$ cat src/rtl/register_scoreboard.sv
// Purpose : pending-write scoreboard for long-latency producers; stalls decode on RAW/WAW hazards.
// Latency : stall is combinational; busy/pending_cnt/err_timeout update one cycle after issue/writeback.
// Backpr. : stall holds decode; writeback is never blocked and a same-cycle writeback bypasses the stall.
//
// Ports:
//   clk, rst                       core clock, synchronous active-high reset
//   id_rs1/id_rs2 (+ _used)        decode source registers and whether they are read
//   id_rd, id_valid, id_long_lat   decode destination, valid, long-latency producer flag
//   flush                          kills the decode instruction this cycle (no issue, no stall)
//   wb_valid, wb_rd                long-latency writeback completion
//   stall                          hold decode
//   busy                           per-register pending-write bits (registered)
//   pending_cnt                    popcount of busy (registered)
//   err_timeout                    sticky: some register stayed busy for TIMEOUT cycles
module register_scoreboard #(
    parameter int NREGS   = 32,
    parameter int REG_W   = 5,
    parameter int TIMEOUT = 255
) (
    input  logic             clk,
    input  logic             rst,
    input  logic [REG_W-1:0] id_rs1,
    input  logic [REG_W-1:0] id_rs2,
    input  logic             id_rs1_used,
    input  logic             id_rs2_used,
    input  logic [REG_W-1:0] id_rd,
    input  logic             id_valid,
    input  logic             id_long_lat,
    input  logic             flush,
    input  logic             wb_valid,
    input  logic [REG_W-1:0] wb_rd,
    output logic             stall,
    output logic [NREGS-1:0] busy,
    output logic [REG_W:0]   pending_cnt,
    output logic             err_timeout
);

    localparam int AW = $clog2(TIMEOUT + 1);
    localparam logic [AW-1:0] AGE_MAX = AW'(TIMEOUT);

    logic [NREGS-1:0] wb_hit;
    logic [NREGS-1:0] eff_busy;
    logic [NREGS-1:0] set_vec;
    logic [NREGS-1:0] busy_next;
    logic [REG_W:0]   cnt_next;
    logic             issue;
    logic             timeout_hit;
    logic [AW-1:0]    age [NREGS];

    always_comb begin
        wb_hit   = wb_valid ? (NREGS'(1) << wb_rd) : '0;
        // Register file is write-before-read, so a result landing this cycle is already visible.
        eff_busy = busy & ~wb_hit;

        stall = id_valid & ~flush &
                ((id_rs1_used & eff_busy[id_rs1]) |
                 (id_rs2_used & eff_busy[id_rs2]) |
                 (id_long_lat & eff_busy[id_rd]));

        issue   = id_valid & ~stall & ~flush & id_long_lat & (id_rd != '0);
        set_vec = issue ? (NREGS'(1) << id_rd) : '0;

        // Set wins over a same-cycle clear: the new producer is younger than the one completing.
        busy_next    = (busy & ~wb_hit) | set_vec;
        busy_next[0] = 1'b0;

        cnt_next = '0;
        for (int i = 0; i < NREGS; i++) begin
            cnt_next = cnt_next + (REG_W+1)'(busy_next[i]);
        end

        timeout_hit = 1'b0;
        for (int i = 0; i < NREGS; i++) begin
            if (busy[i] && (age[i] == AGE_MAX)) begin
                timeout_hit = 1'b1;
            end
        end
    end

    always_ff @(posedge clk) begin
        if (rst) begin
            busy        <= '0;
            pending_cnt <= '0;
            err_timeout <= 1'b0;
            for (int i = 0; i < NREGS; i++) begin
                age[i] <= '0;
            end
        end else begin
            busy        <= busy_next;
            pending_cnt <= cnt_next;
            err_timeout <= err_timeout | timeout_hit;
            for (int i = 0; i < NREGS; i++) begin
                if (set_vec[i] || wb_hit[i]) begin
                    age[i] <= '0;
                end else if (busy[i] && (age[i] != AGE_MAX)) begin
                    age[i] <= age[i] + 1'b1;
                end
            end
        end
    end

endmodule

$ cat config.mk
export PLATFORM = asap7
export DESIGN_NAME = register_scoreboard
export DESIGN_NICKNAME = d
export VERILOG_FILES = /design/src/rtl/register_scoreboard.sv
export SDC_FILE = /design/constraint.sdc
export NUM_CORES = 1
export LEC_CHECK = 0
export CORE_MARGIN = 1.2
export CORE_UTILIZATION = 45
export CORNER = WC
export CTS_BUF_LIST = BUFx4_ASAP7_75t_R BUFx8_ASAP7_75t_R
export CTS_CLUSTER_DIAMETER = 8
export DETAILED_ROUTE_END_ITERATION = 6
export DONT_BUFFER_PORTS = 1
export PLACE_DENSITY = 0.64
export SETUP_SLACK_MARGIN = 20.0
export SLEW_MARGIN = 0
export SYNTH_ARGS = -nofsm -noshare
export SYNTH_HDL_FRONTEND = slang
export SYNTH_SLANG_ARGS = --single-unit
$ cat constraint.sdc
# times in ps, capacitances in fF
create_clock -name clk -period 2220 [get_ports clk]
set_input_delay 444 -clock clk [delete_from_list [all_inputs] [get_ports clk]]
set_output_delay 444 -clock clk [all_outputs]
set_load 1 [all_outputs]
==> results of run 1 <==
## how the worst max path moves through the flow
stage | endpoint | slack, ps | start
4_1_cts | pending_cnt[3] | 280 | wb_rd[4]
6_report | pending_cnt[3] | 266 | wb_rd[4]
3_3_place_gp | pending_cnt[3] | 172 | wb_rd[4]
5_1_grt | pending_cnt[3] | 212 | wb_rd[4]
2_1_floorplan | pending_cnt[3] | 284 | wb_rd[0]
3_5_place_dp | pending_cnt[3] | 152 | wb_rd[4]
## per-stage QoR
stage | setup WS, ps | instances | utilization [%]
floorplan | 283.9 | 1728 | -
global placement | 172.2 | 1809 | 45.40
detailed placement | 152.4 | 1809 | 45.40
CTS | 280.3 | 1878 | 47.55
global route | 212.3 | 1878 | 47.55
finish | 266.4 | 1878 | 47.55
## flip-flops by register name, summed over array words and instances (netlist names)
name and flops:
age 248, busy 31, pending_cnt 5, err_timeout 1
## worst max-delay path: cells and delay by family
kind | cells | cell delay [ps]
simple gates | 7 | 478
fa+ha+maj | 9 | 608
xor+xnor | 3 | 158
compound gates | 2 | 139
buf+inv | 7 | 207
## layer usage
layer | GRT usage (%) | wire length, um
M7 | 0 | 3
M5 | 3.224 | 229
M3 | 17.59 | 2228
M6 | 0.1295 | 11
M2 | 20.79 | 1795
M4 | 3.743 | 579
## cell families after synthesis
logic type               count (synthesis)  share of synthesized area [%]
AO/OA/AOI/OAI                          279                          14.56
XOR/XNOR                               128                          8.986
adder cells (fa/ha/maj)                 26                          2.259
buffers and inverters                  204                          5.636
flip-flops                             285                          36.38
other                                    1                        0.01915
AND/OR/NAND/NOR                        804                          32.16
## layout make-up
cell class / instances / area share [%]
tie: 2 / 0.03699
clock inverter: 6 / 0.2836
clock buffer: 63 / 4.230
inverter: 118 / 2.195
tap: 164 / 2.022
timing repair buffer: 3 / 0.09248
multi-input combinational: 1237 / 56.00
sequential: 285 / 35.14
## power breakdown
| group | total [mW] | internal [mW] | switching (mW) |
|---|---|---|---|
| logic | 0.0123 | 0.00304 | 0.00707 |
| clock network | 0.111 | 0.0677 | 0.0434 |
| registers | 0.121 | 0.120 | 0.000118 |
| total | 0.245 | 0.191 | 0.0506 |
## cells in the final DEF (no fill, tap or decap), types with 6 or more instances in the layout
cell type and instances:
OA22x2 6, NOR2x1 45, AND4x1 23, BUFx4 14, XNOR2x2 20, BUFx8 49, AND5x1 9, AO221x1 10
AO21x1 38, OA21x2 14, AND2x2 129, AOI21x1 41, FAx1 24, OR3x1 168, AO32x1 10, DFFHQNx1 285
AND2x4 6, OA211x2 40, OAI21x1 90, AND3x1 158, OR4x1 71, XOR2x2 108, INVx1 116, OR2x2 55
OR5x1 24, AOI211x1 7, NAND2x1 109, OA33x2 6
==> impl_metrics.tcl, run 1 <==
set metrics [dict create \
    grt_pass1_vias 13858 \
    place_area_sq_um 225.8 \
    tns_ps 0 \
    cts_root_buf "BUFx8" \
    diodes 0 \
    cpMaxStageDelayCell "AND4x1" \
    fmax_mhz 511.9 \
    area_growth_pct 3.517 \
    worstHoldStart "age[0][147]" \
    ys_top_cells_by_count "285 x DFFHQNx1, 168 x OR3x1, 158 x AND3x1, 129 x AND2x2, 116 x INVx1" \
    path_clk_slew_ps 20 \
    portBuffers 0 \
    grt_max_degree 49 \
    place_congestion 0.6547 \
    postCtsSetupBuffers 0 \
    fp.dieH_um 24.93 \
    die_w_um 24.93 \
    via_per_inst 8.116 \
    cts_sinks 285 \
    syn_area_sq_um 228.4 \
    period_minus_slack_ps 1954 \
    maxSlewHeadroom_pct 23.24 \
    cp.arrival_ps 2050 \
    hp-class "reg -> reg" \
    hold_path_depth 2 \
    required_ps 2316 \
    synth-async-reset-ratio_pct 0 \
    fin_nets 1739 \
    slowest_delay_ps 119 \
    syn_area_per_cell_sq_um 0.1323 \
    worst-setup-path-type "in -> reg" \
    wl_per_cell_um 2.581 \
    cpMostUsedCell "FAx1" \
    clock_latency_ps 120 \
    seqCellArea_sq_um 83.11 \
    holdBufCountCts 0 \
    min_to "age[0][147]" \
    leakage_nw 3071 \
    multi_input_area_sq_um 132.4 \
    htreeDepth 2 \
    ir_drop_mv 0.4154 \
    synth_ff_type "DFFHQNx1" \
    dpl.hpwl_um 3659 \
    core-area_sq_um 497.4 \
    yosys.area.top_type "DFFHQNx1" \
    outcome "complete, no violations" \
    clk_path_buf_depth 3 \
    r2r-start "busy[18]" \
    vias 15241 \
    finish.instance_area_sq_um 236.5 \
    total_power_uw 244.6 \
    drcViolationCount 0 \
    drt_iter0_markers 418 \
    worst_pin_slew_ps 245.6 \
    rsz0062_at_grt "false" \
    synth_area_leaders "DFFHQNx1 36%, XOR2x2 7.6%, OR3x1 6.4%" \
    die-area_sq_um 621.5 \
    r2r_cells 28 \
    ys_seq_area_share_pct 36.38 \
    cts_buffers 40 \
    yosysUniqueCellTypes 46 \
    ys_warn_count 1 \
    grt.total_usage_pct 9.241 \
    end_kind "flip-flop" \
    fin_hold_ws_ps 97.34 \
    grt-ovfl-total 0 \
    pin_count 68 \
    drive_gt1_share_pct 27.42 \
    initial_core_util_pct 45.93 \
    start_kind "input pin" \
    cts_tree "done" \
    synthCells 1727 \
    drv_slew 0 \
    r2r_slack_ps 560 \
    grt_pass1_wl_um 7353 \
    fin_crit_sh_pct 88.00 \
    r2r_end "pending_cnt[3]" \
    num_rows 82 \
    finClkSkew_ps 8.215 \
    powerDensity_nw_per_um2 1034 \
    postRouteAntennaNets 0 \
    crit_fanout 25 \
    cts_resized 0 \
    maxCapViolCount 0 \
    routed_wl_um 4848 \
    ys_seq_elements 285 \
    yosysMostFrequentCell "DFFHQNx1" \
    dr.pass1.iters 6 \
    final-hold-violation-count 0 \
    synth_top_area_share_pct 36.38 \
    fillers 2436 \
    setup_viol 0 \
]
(Power assumes the default switching activity.)
==> run 2, diff against run 1 <==
--- a/config.mk
+++ b/config.mk
@@ -5,6 +5,7 @@
 export SDC_FILE = /design/constraint.sdc
 export NUM_CORES = 1
 export LEC_CHECK = 0
+export CORE_ASPECT_RATIO = 0.75
 export CORE_MARGIN = 1.2
 export CORE_UTILIZATION = 45
 export CORNER = WC
==> run 2 against run 1 <==
Against the previous run: clock skew about the same; non-clock buffer count increased by 2; sequential share of layout area is 0.10 points higher; sequential power hardly changed; highest routed layer is now M6.
==> impl_metrics.tcl, run 2 (synthesis gave the netlist of run 1 again) <==
set metrics [dict create \
    grt_pass1_wl_um 7462 \
    maxSlewHeadroom_pct 23.43 \
    cts_tree "done" \
    drive_gt1_share_pct 27.21 \
    clk_path_buf_depth 3 \
    cp.arrival_ps 2050 \
    die-area_sq_um 622.7 \
    drcViolationCount 0 \
    postRouteAntennaNets 0 \
    grt_pass1_vias 13628 \
    cts_root_buf "BUFx8" \
    num_rows 71 \
    r2r-start "busy[18]" \
    dr.pass1.iters 4 \
    via_per_inst 8.253 \
    htreeDepth 2 \
    diodes 0 \
    wl_m3_um 2110 \
    dpl.hpwl_um 3777 \
    fin_nets 1738 \
    r2r_slack_ps 550 \
    wl_per_cell_um 2.639 \
    cpMostUsedCell "FAx1" \
    wl_m2_um 1959 \
    initial_core_util_pct 45.88 \
    regMostFlops "age" \
    grt_max_degree 49 \
    fp.dieH_um 21.91 \
    required_ps 2315 \
    grt-ovfl-total 0 \
    fmax_mhz 511.6 \
    path_clk_slew_ps 21 \
    crit_fanout 18 \
    worst-setup-path-type "in -> reg" \
    r2r_cells 28 \
    clock_latency_ps 119 \
    vias 15574 \
    area_growth_pct 3.217 \
    die_w_um 28.42 \
    pin_count 68 \
    postCtsSetupBuffers 0 \
    drv_slew 0 \
    grt.total_usage_pct 9.424 \
    ir_drop_mv 0.4271 \
    maxCapViolCount 0 \
    largest_reg_flops 248 \
    rsz0062_at_grt "false" \
    cts_sinks 285 \
    worst_pin_slew_ps 245.0 \
    core-area_sq_um 497.9 \
    post-place-cells 1825 \
    outcome "complete, no violations" \
    cpMaxStageDelayCell "AND4x1" \
    crit_end "pending_cnt[3]" \
    slowest_delay_ps 118 \
    top_regs "age x248, busy x31, pending_cnt x5" \
    hp-class "reg -> reg" \
    place_congestion 0.6150 \
    wl_m4_um 730 \
    portBuffers 0 \
    leakage_nw 3055 \
    fin_crit_sh_pct 88.05 \
    instances_no_fill 1887 \
    routed_wl_um 4980 \
    cts_resized 0 \
    fillers 2436 \
    layout_commonest_cell "DFFHQNx1" \
    holdBufCountCts 0 \
    drt_iter0_markers 450 \
    powerDensity_nw_per_um2 1005 \
    start_kind "input pin" \
    finClkSkew_ps 8.245 \
    cts_buffers 37 \
    cp-startpoint "wb_rd[4]" \
    end_kind "flip-flop" \
    period_minus_slack_ps 1955 \
    mostFrequentLayoutCells "285 x DFFHQNx1, 168 x OR3x1, 158 x AND3x1, 129 x AND2x2, 116 x INVx1" \
    final-hold-violation-count 0 \
    setup_viol 0 \
    tns_ps 0 \
    r2r_end "pending_cnt[3]" \
]
## run 2: final cells by class
class	instances	area (sq um)	share of cell area, %
tap	178	5.190	2.201
sequential	285	83.11	35.25
clock inverter	6	0.4374	0.1855
multi-input combinational	1237	132.4	56.16
clock buffer	56	8.996	3.815
timing repair buffer	5	0.3645	0.1546
inverter	118	5.190	2.201
tie	2	0.08748	0.03710
## run 2: how the worst min path moves through the flow
stage | from | to | cells past startpoint
3_5_place_dp | age[0][155] | age[0][155] | 2
3_3_place_gp | age[0][155] | age[0][155] | 2
2_1_floorplan | age[0][34] | age[0][34] | 2
6_report | age[0][155] | age[0][155] | 2
4_1_cts | age[0][155] | age[0][155] | 2
5_1_grt | age[0][203] | age[0][203] | 2
## run 2: stage by stage
stage / util [%] / setup WS (ps) / instance area (sq um) / hold slack [ps] / power, mW
after detailed placement: 45.46 / 162.6 / 226.4 / 98.04 / 0.1371
after CTS: 47.35 / 287.7 / 235.8 / 98.38 / 0.2382
after floorplan: - / 283.9 / 228.5 / 95.15 / 0.1382
after global placement: 45.46 / 184.1 / 226.4 / 97.22 / 0.1371
after global routing: 47.35 / 214.3 / 235.8 / 101.5 / 0.2433
final: 47.35 / 265.2 / 235.8 / 97.21 / 0.2369
## run 2: per-layer routing
layer | vias up | part of all wire (%) | global-route usage (%)
M1 | 5898 | - | -
M2 | 8454 | 39 | 22.81
M3 | 1066 | 42 | 16.21
M4 | 152 | 15 | 5.192
M5 | 4 | 3.5 | 2.440
M6 | 0 | 0.040 | 0
M7 | - | 0 | 0
## run 2: critical path, delay by kind of cell
family	cells	cell delay [ps]
AOI/OAI and AO/OA	2	132
xor gates and xnor gates	3	158
adders and majority gates	9	611
buffers and inverters	7	207
and+or+nand+nor	7	486
## run 2: power breakdown
group          switching, mW  internal [mW]  total, mW  leakage [nW]
registers           0.000125          0.120      0.121           713
clock network         0.0423         0.0611      0.104           173
logic                0.00712        0.00312     0.0124          2170
==> run 3, diff against run 2 <==
--- a/config.mk
+++ b/config.mk
@@ -5,6 +5,7 @@
 export SDC_FILE = /design/constraint.sdc
 export NUM_CORES = 1
 export LEC_CHECK = 0
+export ABC_AREA = 1
 export CORE_ASPECT_RATIO = 0.75
 export CORE_MARGIN = 1.2
 export CORE_UTILIZATION = 45
==> run 3 against run 2 <==
Against the previous run: die area is 6.0% higher; routed wire length is 4.9% lower; sequential share of layout area is 2.7 points lower; power is 1.6% higher; largest cell class unchanged; largest power group unchanged.
==> impl_metrics.tcl, run 3 <==
set metrics [dict create \
    ys_warn_count 1 \
    die_w_um 29.27 \
    cts_tree "done" \
    portBuffers 0 \
    top_regs "age x248, busy x31, pending_cnt x5" \
    synth_top_area_share_pct 34.12 \
    fp.dieH_um 22.55 \
    drt_iter0_markers 174 \
    dr.pass1.iters 4 \
    cp.arrival_ps 2027 \
    postCtsSetupBuffers 0 \
    cts_resized 0 \
    end_kind "flip-flop" \
    required_ps 2316 \
    r2r_end "pending_cnt[2]" \
    maxCapViolCount 0 \
    initial_core_util_pct 45.52 \
    place_congestion 0.6231 \
    fin_crit_sh_pct 86.99 \
    rsz0062_at_grt "false" \
    hp-class "reg -> reg" \
    grt_pass1_vias 14152 \
    ys_seq_elements 285 \
    postRouteAntennaNets 0 \
    drcViolationCount 0 \
    worstHoldStart "age[0][172]" \
    r2r_cells 31 \
    mostFrequentLayoutCells "374 x NOR2x1, 339 x INVx1, 285 x DFFHQNx1, 173 x NAND2x1, 122 x OAI21x1" \
    tns_ps 0 \
    seqCellArea_sq_um 83.11 \
    r2r_slack_ps 634 \
    grt_pass1_wl_um 7346 \
    via_per_inst 6.940 \
    fillers 2676 \
    holdBufCountCts 0 \
    grt-ovfl-total 0 \
    critPathTopFamily "adder cells" \
    leakage_nw 3132 \
    final-hold-violation-count 0 \
    worst-setup-path-type "in -> reg" \
    finClkSkew_ps 8.677 \
    die-area_sq_um 659.9 \
    largest_reg_flops 248 \
    maxSlewHeadroom_pct 12.86 \
    diodes 0 \
    ir_drop_mv 0.4923 \
    total_power_uw 240.6 \
    layout_commonest_cell "NOR2x1" \
    powerDensity_nw_per_um2 940.9 \
    pin_count 68 \
    core-area_sq_um 535.1 \
    yosysMostFrequentCell "NOR2x1" \
    path_clk_slew_ps 22 \
    cpMostUsedCell "FAx1" \
    area_growth_pct 4.974 \
    vias 15469 \
    yosys.area.top_type "DFFHQNx1" \
    cts_root_buf "BUFx8" \
    start_kind "input pin" \
    wl_m3_um 2070 \
    hold_path_depth 3 \
    clock_latency_ps 120 \
    min_to "age[0][172]" \
    fin_nets 2068 \
    drive_gt1_share_pct 17.57 \
    wl_m2_um 1912 \
    yosysUniqueCellTypes 38 \
    ys_top_cells_by_count "374 x NOR2x1, 339 x INVx1, 285 x DFFHQNx1, 173 x NAND2x1, 122 x OAI21x1" \
    multi_input_area_sq_um 141.8 \
    syn_area_per_cell_sq_um 0.1211 \
    syn_area_sq_um 243.6 \
    crit_fanout 11 \
    grt.total_usage_pct 8.666 \
    fmax_mhz 517.8 \
    setup_viol 0 \
    cts_buffers 36 \
    regMostFlops "age" \
    worst_pin_slew_ps 278.9 \
    slowest_delay_ps 96 \
    timing.final.ws_setup_ps 288.9 \
    synth_area_leaders "DFFHQNx1 34%, NOR2x1 13%, XOR2x2 7.2%" \
    grt_max_degree 47 \
    clk_path_buf_depth 3 \
    synthCells 2011 \
    dpl_worst_slack_ps 181.2 \
    cts_sinks 285 \
    num_rows 74 \
    routed_wl_um 4737 \
    r2r-start "busy[23]" \
    wl_per_cell_um 2.125 \
    dpl.hpwl_um 3716 \
    outcome "complete, no violations" \
    cpMaxStageDelayCell "FAx1" \
    htreeDepth 2 \
    wl_m4_um 584 \
    worst-path-buf-inv 11 \
    drv_slew 0 \
    synth_ff_type "DFFHQNx1" \
    period_minus_slack_ps 1931 \
    synth-async-reset-ratio_pct 0 \
    ys_seq_area_share_pct 34.12 \
]
-- run 3: cells by family (layout without fill, tap and decap cells) --
group / Yosys count / after routing / synth area share, %
and+or+nand+nor: 812 / 812 / 31.16
AOI/OAI and AO/OA: 377 / 377 / 16.76
xor gates and xnor gates: 124 / 124 / 8.164
other: 1 / 2 / 0.01796
DFF: 285 / 285 / 34.12
adders and majority gates: 26 / 26 / 2.119
buffers and inverters: 386 / 417 / 7.655
-- run 3: how the worst max path moves through the flow --
stage,cells after the start,slack [ps],end,startpoint
2_1_floorplan,33,450,pending_cnt[2],wb_rd[2]
3_3_place_gp,34,209,pending_cnt[2],wb_rd[4]
3_5_place_dp,34,181,pending_cnt[2],wb_rd[4]
4_1_cts,34,311,pending_cnt[2],wb_rd[4]
5_1_grt,34,242,pending_cnt[2],wb_rd[4]
6_report,34,289,pending_cnt[2],wb_rd[4]
-- run 3: power by group --
| part | switching (mW) | total [mW] | internal (mW) | leakage [nW] |
|---|---|---|---|---|
| Sequential | 0.0000774 | 0.121 | 0.120 | 713 |
| Clock | 0.0427 | 0.105 | 0.0618 | 175 |
| Combinational | 0.00951 | 0.0151 | 0.00337 | 2240 |
-- run 3: worst min-delay path, delay by kind of cell, from the launching register on --
kind,cells,cell delay [ps]
AOI/OAI and AO/OA,1,19
DFF,1,71
and+or+nand+nor,1,14
buffers and inverters,1,16
-- run 3: stage by stage --
stage | util, % | cells | hold WS, ps | area, sq um
floorplan | - | 2012 | 97.51 | 243.6
global placement | 45.99 | 2164 | 99.47 | 246.1
detailed placement | 45.99 | 2164 | 99.63 | 246.1
CTS | 47.79 | 2229 | 100.6 | 255.7
global route | 47.79 | 2229 | 104.1 | 255.7
finish | 47.79 | 2229 | 100.1 | 255.7
-- run 3: final cells by class --
cell class / instances / area share, %
Clock buffer: 57 / 3.558
Clock inverter: 8 / 0.1996
Inverter: 349 / 6.049
Multi-Input combinational cell: 1339 / 55.45
Sequential cell: 285 / 32.50
Tap cell: 186 / 2.121
Tie cell: 2 / 0.03421
Timing Repair Buffer: 3 / 0.08552
-- run 3: layer usage --
metal / track usage, % / share of wire, % / vias up
M7: 0 / 0 / -
M6: 0 / 0 / 0
M5: 2.326 / 3.5 / 4
M4: 4.028 / 12 / 141
M3: 15.76 / 44 / 754
M2: 20.49 / 40 / 8322
M1: - / - / 6248
